===== config.mk =====
export PLATFORM = asap7
export DESIGN_NAME = fifo_deq_packer
export DESIGN_NICKNAME = d
export VERILOG_FILES = /design/src/rtl/fifo_deq_packer.sv
export SDC_FILE = /design/constraint.sdc
export NUM_CORES = 1
export LEC_CHECK = 0
export BUFFER_PORTS_ARGS = -buffer_cell BUFx2_ASAP7_75t_R
export CORE_MARGIN = 1
export CORE_UTILIZATION = 45
export CORNER = TC
export CTS_CLUSTER_DIAMETER = 20
export DETAILED_ROUTE_END_ITERATION = 16
export PLACE_DENSITY_LB_ADDON = 0.3
export SKIP_LAST_GASP = 1
export SLEW_MARGIN = 20
export SYNTH_ARGS = -nofsm -noshare
export SYNTH_HDL_FRONTEND = slang
export SYNTH_SLANG_ARGS = --single-unit

===== constraint.sdc =====
# times in ps, capacitances in fF
create_clock -name clk -period 270 [get_ports clk]
set_clock_uncertainty 20 [all_clocks]
set_input_delay 27 -clock clk [delete_from_list [all_inputs] [get_ports clk]]
set_output_delay 27 -clock clk [all_outputs]
set_load 0.5 [all_outputs]

===== src/rtl/fifo_deq_packer.sv =====
// Width up-converter on the dequeue side of a fifo: packs up to PACK_RATIO
// entries into one wide word, with flush to close a partial word early.
module fifo_deq_packer #(
  parameter  int ENTRY_WIDTH = 4,
  parameter  int PACK_RATIO  = 4,
  localparam int DATA_WIDTH  = PACK_RATIO * ENTRY_WIDTH,
  localparam int COUNT_WIDTH = $clog2(PACK_RATIO + 1)
) (
  input  logic                   clk,
  input  logic                   rst,
  input  logic                   in_valid,
  input  logic [ENTRY_WIDTH-1:0] in_data,
  output logic                   in_ready,
  input  logic                   flush,
  output logic                   out_valid,
  output logic [DATA_WIDTH-1:0]  out_data,
  output logic [COUNT_WIDTH-1:0] out_count,
  input  logic                   out_ready
);

  typedef enum logic {
    FILL  = 1'b0,
    DRAIN = 1'b1
  } state_t;

  localparam logic [COUNT_WIDTH-1:0] LAST_IDX  = COUNT_WIDTH'(PACK_RATIO - 1);
  localparam logic [COUNT_WIDTH-1:0] COUNT_ONE = COUNT_WIDTH'(1);

  state_t                 state_q, state_d;
  logic [COUNT_WIDTH-1:0] count_q, count_d;
  logic [ENTRY_WIDTH-1:0] lane_q [PACK_RATIO];
  logic [ENTRY_WIDTH-1:0] lane_d [PACK_RATIO];

  logic in_fire;
  logic out_fire;

  // in_ready depends only on state and out_ready, never on in_valid.
  assign in_ready  = (state_q == FILL) ? 1'b1 : out_ready;
  assign out_valid = (state_q == DRAIN);
  assign in_fire   = in_valid & in_ready;
  assign out_fire  = out_valid & out_ready;
  assign out_count = out_valid ? count_q : '0;

  always_comb begin
    out_data = '0;
    for (int i = 0; i < PACK_RATIO; i++) begin
      out_data[i*ENTRY_WIDTH +: ENTRY_WIDTH] = out_valid ? lane_q[i] : '0;
    end
  end

  always_comb begin
    state_d = state_q;
    count_d = count_q;
    for (int i = 0; i < PACK_RATIO; i++) begin
      lane_d[i] = lane_q[i];
    end

    unique case (state_q)
      FILL: begin
        if (in_fire) begin
          for (int i = 0; i < PACK_RATIO; i++) begin
            if (COUNT_WIDTH'(i) == count_q) begin
              lane_d[i] = in_data;
            end
          end
          count_d = count_q + COUNT_ONE;
        end
        // A beat arriving together with flush belongs to the word being closed.
        if ((in_fire && (count_q == LAST_IDX)) ||
            (flush && ((count_q != '0) || in_fire))) begin
          state_d = DRAIN;
        end
      end

      DRAIN: begin
        if (out_fire) begin
          for (int i = 0; i < PACK_RATIO; i++) begin
            lane_d[i] = '0;
          end
          count_d = '0;
          state_d = FILL;
          if (in_fire) begin
            lane_d[0] = in_data;
            count_d   = COUNT_ONE;
            if (flush) begin
              state_d = DRAIN;
            end
          end
        end
      end

      default: begin
        state_d = FILL;
      end
    endcase
  end

  always_ff @(posedge clk) begin
    if (rst) begin
      state_q <= FILL;
      count_q <= '0;
      for (int i = 0; i < PACK_RATIO; i++) begin
        lane_q[i] <= '0;
      end
    end else begin
      state_q <= state_d;
      count_q <= count_d;
      for (int i = 0; i < PACK_RATIO; i++) begin
        lane_q[i] <= lane_d[i];
      end
    end
  end

endmodule


===== asap7_excerpts/config.mk =====
# Some lines of asap7/config.mk
# The design's config.mk overrides what is set with ?=.
export DONT_USE_CELLS          = *x1p*_ASAP7* *xp*_ASAP7*
export DONT_USE_CELLS          += SDF* ICG*
export PLACE_DENSITY ?= 0.60
export MIN_ROUTING_LAYER       ?= M2
export MIN_CLK_ROUTING_LAYER   ?= M4
export MAX_ROUTING_LAYER       ?= M7

===== asap7_excerpts/tech.lef =====
# Some lines of asap7/lef/asap7_tech_1x_201209.lef
LAYER M1
  TYPE ROUTING ;
  DIRECTION VERTICAL ;
  PITCH 0.036 ;
  WIDTH 0.018 ;
END M1
LAYER M2
  TYPE ROUTING ;
  DIRECTION HORIZONTAL ;
  WIDTH 0.018 ;
  PITCH 0.045 0.036 ;
END M2
LAYER M3
  TYPE ROUTING ;
  DIRECTION VERTICAL ;
  PITCH 0.036 ;
  WIDTH 0.018 ;
END M3
LAYER M4
  TYPE ROUTING ;
  DIRECTION HORIZONTAL ;
  PITCH 0.048 ;
  WIDTH 0.024 ;
END M4
LAYER M5
  TYPE ROUTING ;
  DIRECTION VERTICAL ;
  PITCH 0.048 ;
  WIDTH 0.024 ;
END M5
LAYER M6
  TYPE ROUTING ;
  DIRECTION HORIZONTAL ;
  PITCH 0.064 ;
  WIDTH 0.032 ;
END M6
LAYER M7
  TYPE ROUTING ;
  DIRECTION VERTICAL ;
  PITCH 0.064 ;
  WIDTH 0.032 ;
  TYPE ROUTING ;
  DIRECTION VERTICAL ;
END M7
# Some lines of asap7/lef/asap7sc7p5t_28_R_1x_220121a.lef
SITE asap7sc7p5t
  CLASS CORE ;
  SIZE 0.054 BY 0.270 ;
END asap7sc7p5t

===== asap7_excerpts/setRC.tcl =====
# Some lines of asap7/setRC.tcl
# kohm/um and fF/um, for estimates until the routed wires are extracted.
set_layer_rc -layer M2 -resistance 4.62311E-02 -capacitance 1.84542E-01
set_layer_rc -layer M3 -resistance 3.63251E-02 -capacitance 1.53955E-01
set_layer_rc -layer M4 -resistance 2.03083E-02 -capacitance 1.89434E-01
set_layer_rc -layer M5 -resistance 1.93005E-02 -capacitance 1.71593E-01
set_layer_rc -layer M6 -resistance 1.18619E-02 -capacitance 1.76146E-01
set_layer_rc -layer M7 -resistance 1.25311E-02 -capacitance 1.47030E-01
set_wire_rc -signal -resistance 3.23151E-02 -capacitance 1.73323E-01
set_wire_rc -clock -resistance 5.13971E-02 -capacitance 1.44549E-01

===== asap7_excerpts/cells.lib =====
/* Parts of the Liberty data used for synthesis and timing (excerpt, values as in the source).
   Cells: for some kinds of gate, the type with the most instances after synthesis (run 1). Some
   cells of the worst setup path after layout (run 1) are included. Some of that path's arcs have
   their delay table, in full. The other tables are samples, cut to their first index points. Units
   and nominal conditions, the same in each file, are given once. Everything else is left out. */
/* asap7/lib/NLDM/asap7sc7p5t_INVBUF_RVT_TT_nldm_220122.lib.gz */
library (asap7sc7p5t_INVBUF_RVT_TT_nldm_211120) {
  delay_model : table_lookup;
  capacitive_load_unit (1,ff);
  leakage_power_unit : "1pW";
  time_unit : "1ps";
  voltage_unit : "1V";
  nom_temperature : 25;
  nom_voltage : 0.7;
  operating_conditions (PVT_0P7V_25C) {
    process : 1;
    temperature : 25;
    voltage : 0.7;
  }
  lu_table_template (delay_template_7x7_x1) {
    variable_1 : input_net_transition;
    variable_2 : total_output_net_capacitance;
  }
  cell (BUFx2_ASAP7_75t_R) {
    area : 0.0729;
    pin (Y) {
      direction : output;
      function : "A";
      max_capacitance : 92.16;
      timing () {
        related_pin : "A";
        timing_sense : positive_unate;
        timing_type : combinational;
        cell_rise (delay_template_7x7_x1) {
          index_1 ("5, 10, 20, 40, 80, 160, 320");
          index_2 ("1.44, 2.88, 5.76, 11.52, 23.04, 46.08, 92.16");
          values ( \
            "17.1391, 20.4947, 26.5415, 38.1179, 60.9729, 106.576, 197.685", \
            "18.9382, 22.2233, 28.3809, 39.8884, 62.7182, 108.327, 199.436", \
            "22.2077, 25.515, 31.5351, 43.0399, 65.9169, 111.526, 202.637", \
            "27.6291, 31.04, 37.1229, 48.6769, 71.4952, 117.088, 208.215", \
            "34.9755, 38.488, 44.615, 56.2311, 79.1033, 124.755, 215.846", \
            "44.65, 48.4698, 54.6971, 66.3408, 89.2373, 135.164, 226.117", \
            "56.8816, 61.3067, 67.9985, 79.7046, 102.412, 148.057, 239.265" \
          );
        }
      }
    }
    pin (A) {
      direction : input;
      capacitance : 0.534279;
    }
  }
  cell (INVx1_ASAP7_75t_R) {
    area : 0.04374;
    pin (Y) {
      direction : output;
      function : "!A";
      max_capacitance : 46.08;
      timing () {
        related_pin : "A";
        timing_sense : negative_unate;
        timing_type : combinational;
        cell_rise (delay_template_7x7_x1) {
          index_1 ("5, 10, 20, 40, 80, 160, 320");
          index_2 ("0.72, 1.44, 2.88, 5.76, 11.52, 23.04, 46.08");
          values ( \
            "6.90715, 9.84125, 15.5755, 26.9756, 49.6911, 95.0852, 185.841", \
            "8.69936, 11.6159, 17.3129, 28.738, 51.4415, 96.774, 187.526", \
            "11.5932, 15.2686, 21.1646, 32.4575, 55.0418, 100.506, 191.151", \
            "15.6899, 20.6986, 28.2361, 39.9619, 62.513, 107.798, 198.791", \
            "21.0838, 28.1233, 38.7407, 54.3196, 77.9532, 123.03, 213.516", \
            "28.5652, 38.3047, 53.061, 74.7708, 106.1, 154.007, 243.749", \
            "38.8422, 52.0426, 72.259, 102.852, 146.785, 210.057, 305.864" \
          );
        }
      }
    }
    pin (A) {
      direction : input;
      capacitance : 0.619928;
    }
  }
}
/* asap7/lib/NLDM/asap7sc7p5t_SEQ_RVT_TT_nldm_220123.lib */
library (asap7sc7p5t_SEQ_RVT_TT_nldm_220123) {
  lu_table_template (delay_template_7x7) {
    variable_1 : input_net_transition;
    variable_2 : total_output_net_capacitance;
  }
  power_lut_template (passive_power_template_7x1) {
    variable_1 : input_transition_time;
  }
  cell (DFFHQNx1_ASAP7_75t_R) {
    area : 0.2916;
    leakage_power () {
      value : 229.737;
    }
    pin (QN) {
      direction : output;
      function : "IQN";
      max_capacitance : 46.08;
      timing () {
        related_pin : "CLK";
        timing_sense : non_unate;
        timing_type : rising_edge;
        cell_fall (delay_template_7x7) {
          index_1 ("5, 10, 20, 40, 80, 160, 320");
          index_2 ("0.72, 1.44, 2.88, 5.76, 11.52, 23.04, 46.08");
          values ( \
            "45.3965, 50.6291, 58.9449, 71.3712, 92.0028, 130.155, 205.035", \
            "47.1353, 52.3665, 60.6831, 73.1098, 93.7363, 131.906, 206.78", \
            "50.4067, 55.6394, 63.9543, 76.3841, 97.0178, 135.181, 210.049", \
            "56.0443, 61.2689, 69.5821, 82.014, 102.663, 140.816, 215.688", \
            "63.7522, 69.0054, 77.3232, 89.7627, 110.403, 148.556, 223.446", \
            "74.2208, 79.4393, 87.7537, 100.194, 120.85, 159.017, 233.905", \
            "88.24, 93.4425, 101.744, 114.199, 134.848, 173.039, 247.907" \
          );
        }
      }
    }
    pin (CLK) {
      direction : input;
      capacitance : 0.474736;
      internal_power () {
        when : "(!D * !QN)";
        fall_power (passive_power_template_7x1) {
          index_1 ("5, 10, 20");
          values ( \
            "0.573837, 0.570405, 0.564506" \
          );
        }
      }
    }
    pin (D) {
      direction : input;
      capacitance : 0.558822;
    }
    ff (IQN,IQNN) {
      clocked_on : "CLK";
      next_state : "!D";
    }
  }
}
/* asap7/lib/NLDM/asap7sc7p5t_SIMPLE_RVT_TT_nldm_211120.lib.gz */
library (asap7sc7p5t_SIMPLE_RVT_TT_nldm_211120) {
  cell (NAND2x1_ASAP7_75t_R) {
    area : 0.08748;
    leakage_power () {
      value : 91.2355;
    }
    pin (Y) {
      direction : output;
      function : "(!A) + (!B)";
      max_capacitance : 46.08;
    }
    pin (A) {
      direction : input;
      capacitance : 0.990183;
    }
    pin (B) {
      direction : input;
      capacitance : 0.990331;
    }
  }
  cell (NOR2x1_ASAP7_75t_R) {
    area : 0.08748;
    leakage_power () {
      value : 82.0628;
    }
    pin (Y) {
      direction : output;
      function : "(!A * !B)";
      max_capacitance : 46.08;
    }
    pin (A) {
      direction : input;
      capacitance : 1.00136;
    }
    pin (B) {
      direction : input;
      capacitance : 1.01718;
    }
  }
}

Word-level counts from Yosys, hierarchy flattened

Memory sizes are Yosys's and may differ from the RTL's.
Index checks and enable logic that the tools add are counted.

Memory bits (writable): 16
Logic and storage cells: 54
Input port bits: 9
Output and inout port bits: 21
Register bits after elaboration: 4
Memories kept: 1

Reduce and logical (&&, ||, !) cells: 7
Bitwise logic cells: 7
Add/subtract/negate cells: 1
Multiplexer cells: 30
Equality and inequality tests: 6

Memories:

| name   | depth | width | read ports | clocked after memory_dff | wr ports | line | RTL |
|---|---|---|---|---|---|---|---|
| lane_q | 4     | 4     | 4          | 0                        | 4        | 31   | `logic [ENTRY_WIDTH-1:0] lane_q [PACK_RATIO];` |

Operators by type and width:

| operator                                                                 | count |
|---|---|
| 4-bit 2-to-1 mux                                                         | 13 |
| 16-bit 2-to-1 mux                                                        | 2 |
| 16-bit case mux with 2 select lines                                      | 1 |
| 1-bit 2-to-1 mux                                                         | 9 |
| 3-bit 2-to-1 mux                                                         | 3 |
| 2-bit by 3-bit == test with 1-bit output (first input constant)          | 2 |
| 3-bit case mux with 2 select lines                                       | 1 |
| 1-bit OR                                                                 | 4 |
| 3-bit by 1-bit adder with 3-bit output (second input constant)           | 1 |
| 1-bit by 3-bit == test with 1-bit output (first input constant)          | 1 |
| 3-bit by 2-bit == test with 1-bit output (second input constant)         | 1 |
| 3-bit logical NOT                                                        | 1 |
| 3-bit nonzero test                                                       | 1 |
| 1-bit bitwise AND                                                        | 2 |
| 1-bit logical AND                                                        | 2 |
| 1-bit logical OR                                                         | 2 |
| 2-bit by 1-bit inequality test with 1-bit output (second input constant) | 1 |
| 2-bit inequality test (second input constant)                            | 1 |
| 1-bit case mux with 2 select lines                                       | 1 |
| 2-bit AND reduction                                                      | 1 |
| 1-bit NOT                                                                | 1 |

Logic depth before layout (Yosys ltp)

Gate-level depths: netlist (run 1).

Depth in word-level cells: 7
Gate-level depth with buffers: 5
Mapped depth without buffers: 4

Worst setup path before layout (run 1)

Ideal clock, no wire load.

Path type: register to register
From: reg count_q[0]
To: mem lane_q[1][1]
Stages on the path, launching flop included: 6
Library setup time: 21.4 ps
Path buffers: 1
Arrival: 191.8 ps
Slack: 36.9 ps
Cells stage by stage: DFFHQNx1 -> INVx2 -> AND5x1 -> BUFx6f -> OR4x1 -> NAND3x1

RTL lines:

| element                | line | RTL |
|---|---|---|
| start, declared        | 30   | `logic [COUNT_WIDTH-1:0] count_q, count_d;` |
| start signal, assigned | 107  | `count_q <= count_d;` |
| end, declared          | 31   |  |

Worst setup path after layout (run 1)

From: reg state_q (netlist: out_valid)
To: out out_valid

RTL lines:

| element                | line | RTL |
|---|---|---|
| start, declared        | 29   | `state_t state_q, state_d;` |
| start signal, assigned | 106  | `state_q <= state_d;` |
| end, declared          | 15   | `output logic out_valid,` |

No word-level cell between the ends.

Cells and area after synthesis (run 1), for the excerpt's cell types

Instances and area:

| cell             | count | area (um^2) |
|---|---|---|
| NOR2x1           | 31    | 2.712 |
| DFFHQNx1         | 20    | 5.832 |
| NAND2x1          | 11    | 0.962 |
| BUFx2            | 6     | 0.437 |
| INVx1            | 3     | 0.131 |
| other types (22) | 72    | 7.932 |
| all cells        | 143   | 18.006 |

Slew, load and delay along the final worst setup path (run 1)

With extracted wires. A load is pins plus wire; the timer also models wire resistance, so a delay can differ from the table's value at that load.

Path type: register to output
Clock arrival at the launching flip-flop: 46.7 ps

Arc by arc:

| cell     | pins      | transitions  | wire delay to the input (ps) | input transition (ps) | fanout | load capacitance (fF) | arc delay (ps) |
|---|---|---|---|---|---|---|---|
| DFFHQNx1 | CLK -> QN | rise -> fall | 0.0                          | 34.4                  | 5      | 3.51                  | 70.6 |
| INVx1    | A -> Y    | fall -> rise | 0.4                          | 40.1                  | 9      | 6.79                  | 43.3 |
| BUFx3    | A -> Y    | rise -> rise | 0.4                          | 67.4                  | 4      | 3.09                  | 33.2 |
| BUFx2    | A -> Y    | rise -> rise | 0.3                          | 15.2                  | 1      | 0.73                  | 19.0 |

Arrival: 213.9 ps
Required time: 223.0 ps
Slack: 9.1 ps

==> impl_metrics.ini, run 1 <==
[logic_synthesis]
synthArstFlopShare_pct = 0
synth_top_flop_cell = DFFHQNx1_ASAP7_75t_R
postSynthRegisterBits = 20
post_synth_inst_count = 143
leading_cell_type_by_number_of_instances_after_synthesis = NOR2x1_ASAP7_75t_R
postSynthNetCount = 152
synth_common_cells = NOR2x1_ASAP7_75t_R (31), DFFHQNx1_ASAP7_75t_R (20), NAND2x1_ASAP7_75t_R (11), OR3x1_ASAP7_75t_R (11), AND3x1_ASAP7_75t_R (10)
most_area_consuming_cells_after_synthesis = DFFHQNx1_ASAP7_75t_R (32%), NOR2x1_ASAP7_75t_R (15%), AOI21x1_ASAP7_75t_R (5.8%)
library_cell_occupying_the_most_area_in_the_post_synthesis_netlist = DFFHQNx1_ASAP7_75t_R
synth_area_per_cell_um2 = 0.126
synth_seq_area_share_pct = 32.4
synth_top_area_share_pct = 32.4
synth.yosys.warnings = 1
netlist-cell-type-count = 27
syn-cell-area_um2 = 18.0

[grt]
pin_count_of_the_biggest_net_entering_global_routing = 20
vias_in_the_first_global_route = 1412
gr-total-overflow = 0
groute.usage.overall_pct = 6.88
wire_length_of_the_first_global_routing_pass_um = 608

[critical_path]
worstSetupStartpointType = flop
crit_type = flop to output pin
worst_setup_path_end_kind = output pin
worst-r2r-cell-count = 4
worst_path_required_ps = 223
r2r_end = lane_q[2][1]$_SDFFE_PP0P_
regToRegSetupSlack_ps = 27
worstPathMaxFanout = 9
crit_arrival_ps = 214
origin_of_the_critical_flop_to_flop_path = out_valid$_SDFF_PP0_

[clocking]
cts.reportedPaths.clkPinSlew_ps = 36
cts_max_level = 1
clkLatencyLatePin_ps = 47
cts_root_buffer = BUFx2_ASAP7_75t_R
tritoncts = done
clock-sinks = 20
ctsLongestPathBuffers = 2
cts_buf_count = 3

[layout]
share_of_layout_cells_above_drive_strength_1_pct = 38.3
n_antenna_cell = 0
final_instance_count_excl_fillers = 229
area_delta_synth_final_pct = 23.2
fillers = 219
final_cell_area_um2 = 22.2
layout.nets = 193

[power]
p_leak_nw = 19.0
p_seq_share_pct = 51.4
share_of_total_power_in_combinational_logic_pct = 24.6
vdd_drop_max_mv = 2.65
net_sw_power_uw = 58.5
netSwitchingFraction_pct = 30.6
clkPwrFrac_pct = 24.0
powerDensity_mw_per_mm2 = 8620
internal_power_uw = 133

[timing]
timing_worst_slew_pin_value_ps = 89.4
finalHoldViolations = 0
number_of_failing_setup_endpoints_in_the_final_timing_report = 0
grt_setup_unrepaired = yes
worst_setup_margin_ps = 9.09
max_slew_margin_pct = 72.1
post-route-period-util_pct = 96.6
holdWs_ps = 7.91
slew_viol_final = 0
max_clock_freq_mhz = 3830
period_minus_slack_ps = 261

[worst_hold_path]
holdCritPathClass = input port to flop
worst_hold_path.endpoint = lane_q[0][3]$_SDFFE_PP0P_
min_path_cells = 4
hp-start = in_data[3]

[place]
hpwl_after_detailed_placement_um = 265
place.port_buffers = 29
gpl.final_weighted_congestion = 0.503
pre_cts_slack_ps = 30.6
detailed_place.area_um2 = 20.9
placedCellCount = 212

[floorplanning]
die-width_um = 8.33
rows = 23
core-area_um2 = 38.9
io-pin-count = 30
initial_core_util_pct = 46.3
design.die.area_um2 = 69.3
die-height_um = 8.33

[routing]
dr_wl_m4_um = 18
ant_nets = 0
detail_route.vias_per_cell = 5.95
average_wire_length_per_cell_after_detail_routing_um = 1.53
wl_m2_um = 133
wirelength_um = 351
routed.top_layer = M5
drc_errors = 0
wl_m3_um = 178
detail_route.first_pass.iterations = 2
detailroute.via_count = 1362
detailedRoute.firstIterationViolations = 38

[run_status]
result_of_the_run = finished clean

[job]
max_cap_viol_count = 0
==> sequential cells by signal, indices dropped and copies added, names as in the netlist <==
signal     count
out_valid      1
lane_q        16
count_q        3
==> power by group through the flow <==
stage / Clock, mW / Sequential [mW] / Combinational [mW]
after CTS: 0.0468 / 0.0983 / 0.0470
after global placement: 0 / 0.102 / 0.0433
after global routing: 0.0491 / 0.0986 / 0.0494
final: 0.0458 / 0.0983 / 0.0471
after detailed placement: 0 / 0.102 / 0.0437
after floorplan: 0 / 0.102 / 0.0364
==> kinds of logic after synthesis <==
kind of cell           count (synthesis)  synth area share, %
buffers and inverters                 17                 7.53
DFF                                   20                 32.4
AOI/OAI and AO/OA                     24                 16.0
and+or+nand+nor                       82                 44.0
==> critical path: stages, from the launching register on <==
cell	delay [ps]
DFFHQNx1_ASAP7_75t_R	71
INVx1_ASAP7_75t_R	43
BUFx3_ASAP7_75t_R	33
BUFx2_ASAP7_75t_R	19
==> metal layers <==
metal | GRT usage [%] | vias to the layer above
M1 | - | 573
M2 | 14.2 | 712
M3 | 14.3 | 54
M4 | 1.71 | 23
M5 | 3.20 | 0
M6 | 0 | 0
M7 | 0 | -
==> layout by cell type, fill, tap and decap left out, drive strengths merged <==
cell,count
AND2,4
AND3,10
AND4,1
AND5,3
AO21,5
AO22,1
AO221,4
AOI21,9
AOI211,1
BUF,52
DFFHQN,20
INV,5
NAND2,11
NAND3,3
NOR2,31
OA21,2
OA211,1
OAI21,1
OR2,2
OR3,11
OR4,6
==> through the flow <==
step / TNS [ps] / power (mW) / utilization [%]
after CTS: 0 / 0.192 / 57.0
after global placement: 0 / 0.145 / 53.7
final: 0 / 0.191 / 57.0
after floorplan: 0 / 0.139 / -
after detailed placement: 0 / 0.146 / 53.7
after global routing: -0.639 / 0.197 / 57.0
==> how the worst max path moves through the flow <==
stage | startpoint | endpoint | slack (ps) | cells after the start
2_1_floorplan | count_q[0]$_SDFFE_PP0P_ | lane_q[1][1]$_SDFFE_PP0P_ | 37 | 5
3_3_place_gp | out_valid$_SDFF_PP0_ | lane_q[0][2]$_SDFFE_PP0P_ | 34 | 5
3_5_place_dp | out_valid$_SDFF_PP0_ | lane_q[2][1]$_SDFFE_PP0P_ | 31 | 4
4_1_cts | out_valid$_SDFF_PP0_ | in_ready | 2 | 3
5_1_grt | out_valid$_SDFF_PP0_ | out_valid | -0.6 | 3
6_report | out_valid$_SDFF_PP0_ | out_valid | 9 | 3
==> timing repair <==
action                     4_1_cts  5_1_grt
gates resized for setup          0        1
hold buffers                    13        0
setup buffers                    0        0
hold endpoints to repair        14        0
setup endpoints to repair        0        1
==> layout make-up <==
| cell class | count | area (um2) | area share [%] |
|---|---|---|---|
| clock buffer | 4 | 0.335 | 1.51 |
| inverter | 5 | 0.248 | 1.12 |
| multi-input combinational | 106 | 10.8 | 48.8 |
| sequential | 20 | 5.83 | 26.3 |
| tap | 46 | 1.34 | 6.04 |
| timing repair buffer | 48 | 3.62 | 16.3 |
(Power assumes the default switching activity.)
==> run 2: changes to the inputs <==
Settings changed: SETUP_SLACK_MARGIN set to 20.0.
==> run 2 against run 1 <==
Effect of this change:
- sequential power grew 0.7%
- sequential share of layout area is 0.66 points lower
- die area unchanged
- power is 3.1% higher
- via count increased by 5.5%
- routed wire length up 8.3%
- final cell count up 2.6%
- critical path type unchanged
==> impl_metrics.ini, run 2 (synthesis gave the netlist of run 1 again) <==
[power]
p_leak_nw = 20.2
vdd_drop_max_mv = 2.65
powerDensity_mw_per_mm2 = 8650

[worst_hold_path]
holdCritPathClass = input port to flop

[layout]
area_delta_synth_final_pct = 26.7
share_of_layout_cells_above_drive_strength_1_pct = 41.3
n_antenna_cell = 0
largest_register_ffs = 16
highest_count_cells_in_the_layout_ignoring_fill_and_taps = BUFx2_ASAP7_75t_R (45), NOR2x1_ASAP7_75t_R (31), DFFHQNx1_ASAP7_75t_R (19)
regMostFlops = lane_q
layout.nets = 199
layout_commonest_cell = BUFx2_ASAP7_75t_R

[run_status]
result_of_the_run = finished clean

[grt]
vias_in_the_first_global_route = 1411
gr-total-overflow = 0
wire_length_of_the_first_global_routing_pass_um = 607
groute.usage.overall_pct = 6.88
pin_count_of_the_biggest_net_entering_global_routing = 20

[floorplanning]
core-area_um2 = 38.9
die-width_um = 8.33
design.die.area_um2 = 69.3
io-pin-count = 30
rows = 23
initial_core_util_pct = 46.3
die-height_um = 8.33

[critical_path]
worst_path_required_ps = 223
crit_type = flop to output pin
regToRegSetupSlack_ps = 17
worstPathMaxFanout = 7
worst_setup_path_end_kind = output pin
worstSetupStartpointType = flop
crit_arrival_ps = 207

[clocking]
clkLatencyLatePin_ps = 48
ctsLongestPathBuffers = 2
cts_max_level = 1
cts_root_buffer = BUFx2_ASAP7_75t_R
cts.reportedPaths.clkPinSlew_ps = 38
tritoncts = done
cts_buf_count = 3
clock-sinks = 20

[routing]
routed.top_layer = M5
wirelength_um = 380
detail_route.vias_per_cell = 6.11
detail_route.first_pass.iterations = 2
detailedRoute.firstIterationViolations = 45
wl_m3_um = 193
drc_errors = 0
detailroute.via_count = 1437
wl_m2_um = 139
dr_wl_m4_um = 25
ant_nets = 0
average_wire_length_per_cell_after_detail_routing_um = 1.62

[timing]
slew_viol_final = 0
holdWs_ps = 6.35
max_slew_margin_pct = 71.8
number_of_failing_setup_endpoints_in_the_final_timing_report = 0
finalHoldViolations = 0
max_clock_freq_mhz = 3940
post-route-period-util_pct = 94.0
finalSetupTns_ps = 0
period_minus_slack_ps = 254
grt_setup_unrepaired = yes
timing_worst_slew_pin_value_ps = 90.3

[job]
max_cap_viol_count = 0

[place]
place.port_buffers = 29
gpl.final_weighted_congestion = 0.503
hpwl_after_detailed_placement_um = 265
[run 2: area by class of cell]
cell class,instances,area [um2]
tap,46,1.34
clock buffer,4,0.335
timing repair buffer,54,4.20
inverter,5,0.277
sequential,20,5.85
fill,217,16.1
multi-input combinational,106,10.8
[run 2: what timing repair did]
| item | in CTS | in global routing |
|---|---|---|
| setup endpoints to repair | 14 | 25 |
| endpoints found under the hold margin | 14 | 0 |
| setup buffers | 0 | 4 |
| hold buffers | 13 | 0 |
| resized for setup | 4 | 5 |
| gates cloned | 0 | 2 |
[run 2: stage by stage]
| step | power, mW | util (%) | setup slack, ps | instance area, um2 | std cells |
|---|---|---|---|---|---|
| floorplan | 0.139 | - | 36.9 | 18.0 | 143 |
| global placement | 0.145 | 53.7 | 33.7 | 20.9 | 212 |
| detailed placement | 0.146 | 53.7 | 30.6 | 20.9 | 212 |
| CTS | 0.193 | 57.2 | 12.0 | 22.2 | 229 |
| global route | 0.202 | 58.7 | 9.48 | 22.8 | 235 |
| finish | 0.197 | 58.7 | 16.1 | 22.8 | 235 |
[run 2: worst paths after layout]
path,from,end,depth (start not counted)
max,out_valid$_SDFF_PP0_,in_ready,3
min,in_data[3],lane_q[0][3]$_SDFFE_PP0P_,4
max reg2reg,out_valid$_SDFF_PP0_,lane_q[0][0]$_SDFFE_PP0P_,6
min reg2reg,lane_q[3][0]$_SDFFE_PP0P_,lane_q[3][0]$_SDFFE_PP0P_,2
[run 2: worst max-delay path, cell delays in order, from the launching register on]
cell                  delay (ps)
DFFHQNx2_ASAP7_75t_R          84
BUFx6f_ASAP7_75t_R            31
OR2x2_ASAP7_75t_R             26
BUFx3_ASAP7_75t_R             18
[run 2: report_power, final]
group          internal (mW)  leakage [nW]  switching (mW)
clock network         0.0182         0.341          0.0284
logic                 0.0239          15.3          0.0277
registers             0.0940          4.47         0.00498
[run 2: routing by layer]
layer | vias up | track usage (%)
M7 | - | 0
M6 | 0 | 0
M5 | 0 | 3.20
M4 | 23 | 1.71
M3 | 78 | 14.3
M2 | 751 | 14.2
M1 | 585 | -
==> run 3: changes to the inputs <==
Settings changed: GPL_TIMING_DRIVEN set to 0.
==> run 3 against run 2 <==
Effect of this change:
- first-iteration DRC count fell by 51%
- largest power group unchanged
- critical path type unchanged
- register-to-register slack improved by 10 ps
- design area rose by 2.0%
- critical path depth rose by 1
==> impl_metrics.ini, run 3 (synthesis gave the netlist of run 1 again) <==
[run_status]
result_of_the_run = finished clean

[routing]
ant_nets = 0
average_wire_length_per_cell_after_detail_routing_um = 1.52
detailedRoute.firstIterationViolations = 22
drc_errors = 0
detail_route.first_pass.iterations = 4
detailroute.via_count = 1403
detail_route.vias_per_cell = 5.92
wirelength_um = 360

[clocking]
clkLatencyLatePin_ps = 47
cts_root_buffer = BUFx2_ASAP7_75t_R
clock-sinks = 20
cts_max_level = 1
cts.reportedPaths.clkPinSlew_ps = 36
tritoncts = done
ctsLongestPathBuffers = 2
cts_buf_count = 3

[grt]
groute.usage.overall_pct = 6.75
vias_in_the_first_global_route = 1359
pin_count_of_the_biggest_net_entering_global_routing = 12
groute.layer.m4.usage_pct = 2.32
gr-total-overflow = 0
groute.layer.m3.usage_pct = 13.4
wire_length_of_the_first_global_routing_pass_um = 599
grt.m2_usage_pct = 14.9
busiest_layer = M2

[timing]
finalSetupTns_ps = 0
max_slew_margin_pct = 80.3
number_of_failing_setup_endpoints_in_the_final_timing_report = 0
finalHoldViolations = 0
timing_worst_slew_pin_value_ps = 63.1
grt_setup_unrepaired = yes
slew_viol_final = 0
period_minus_slack_ps = 248
max_clock_freq_mhz = 4040
post-route-period-util_pct = 91.7

[floorplanning]
initial_core_util_pct = 46.3
die-width_um = 8.33
io-pin-count = 30
die-height_um = 8.33
rows = 23
core-area_um2 = 38.9
design.die.area_um2 = 69.3

[layout]
final_instance_count_excl_fillers = 237
area_delta_synth_final_pct = 29.2
layout.nets = 201
final_cell_area_um2 = 23.3
highest_count_cells_in_the_layout_ignoring_fill_and_taps = BUFx2_ASAP7_75t_R (43), NOR2x1_ASAP7_75t_R (31), DFFHQNx1_ASAP7_75t_R (20)
post-route-util_pct = 59.8
n_antenna_cell = 0
regMostFlops = lane_q
share_of_layout_cells_above_drive_strength_1_pct = 40.8
largest_register_ffs = 16
layout_commonest_cell = BUFx2_ASAP7_75t_R

[critical_path]
origin_of_the_critical_flop_to_flop_path = count_q[0]$_SDFFE_PP0P_
worstSetupStartpointType = flop
buffer_and_inverter_count_on_the_worst_path = 4
regToRegSetupSlack_ps = 27
crit_arrival_ps = 201
worst_path_required_ps = 223
crit_type = flop to output pin
worst_setup_path_end_kind = output pin
worstPathCellList = BUFx3 -> INVx1 -> BUFx6f -> BUFx2
worst-r2r-cell-count = 5
worstPathMaxFanout = 10
worst_path_largest_cell_delay_ps = 64
worst_path_max_delay_cell = DFFHQNx1_ASAP7_75t_R
r2r_end = lane_q[1][2]$_SDFFE_PP0P_
crit_family = buffers and inverters

[power]
p_leak_nw = 21.1
total_power_uw = 199
powerDensity_mw_per_mm2 = 8540
vdd_drop_max_mv = 3.09

[worst_hold_path]
min_path_cells = 4
holdCritPathClass = input port to flop
worst_hold_path.endpoint = lane_q[3][0]$_SDFFE_PP0P_
hp-start = in_data[0]

[place]
placedCellCount = 216
detailed_place.area_um2 = 21.3
place.port_buffers = 27
hpwl_after_detailed_placement_um = 267
gpl.final_weighted_congestion = 0.497

[job]
max_cap_viol_count = 0
==> run 3: cell types whose count changed in the layout (fill, tap and decap cells not counted), sizes merged <==
cell and change:
BUF +2
==> run 3: metrics by stage <==
stage	hold WS, ps	setup WS, ps
final	1.98	22.3
after global routing	1.00	14.8
after CTS	0.148	18.2
after detailed placement	39.4	24.0
after global placement	38.1	27.1
after floorplan	17.0	36.9
==> run 3: cell type report <==
cell class / count / area [um2]
inverter: 5 / 0.248
clock buffer: 4 / 0.335
multi-input combinational: 106 / 10.8
tap: 46 / 1.34
timing repair buffer: 44 / 3.31
buffer: 12 / 1.39
sequential: 20 / 5.83
fill: 215 / 15.6
==> run 3: worst max-delay path by stage <==
stage	from	endpoint	cells after the start
after global routing	out_valid$_SDFF_PP0_	out_valid	4
after CTS	out_valid$_SDFF_PP0_	out_count[0]	4
final	out_valid$_SDFF_PP0_	out_valid	4
after detailed placement	count_q[0]$_SDFFE_PP0P_	lane_q[1][2]$_SDFFE_PP0P_	5
after global placement	count_q[0]$_SDFFE_PP0P_	lane_q[1][2]$_SDFFE_PP0P_	5
after floorplan	count_q[0]$_SDFFE_PP0P_	lane_q[1][1]$_SDFFE_PP0P_	5
==> run 3: worst min-delay path: stages <==
cell	delay, ps
BUFx2_ASAP7_75t_R	15
BUFx2_ASAP7_75t_R	21
NAND2x1_ASAP7_75t_R	14
AOI21x1_ASAP7_75t_R	10
==> run 3: repair_timing <==
action	CTS	global route
hold buffers	10	1
endpoints found under the hold margin	17	1
gates resized for setup	6	4
pin swaps	0	1
setup endpoints to repair	19	24
setup buffers	1	5
==> run 3: where the power goes <==
part / internal [mW] / leakage, nW / switching (mW) / total (mW)
Sequential: 0.0939 / 4.42 / 0.00443 / 0.0983
Clock: 0.0182 / 0.341 / 0.0277 / 0.0459
Combinational: 0.0265 / 16.4 / 0.0281 / 0.0545
==> run 3: layer usage <==
layer	wire (um)	vias to the layer above	share of wire, %
M6	0	0	0
M4	28	22	7.8
M2	135	716	38
M5	13	0	3.6
M1	-	589	-
M3	182	76	51
M7	0	-	0
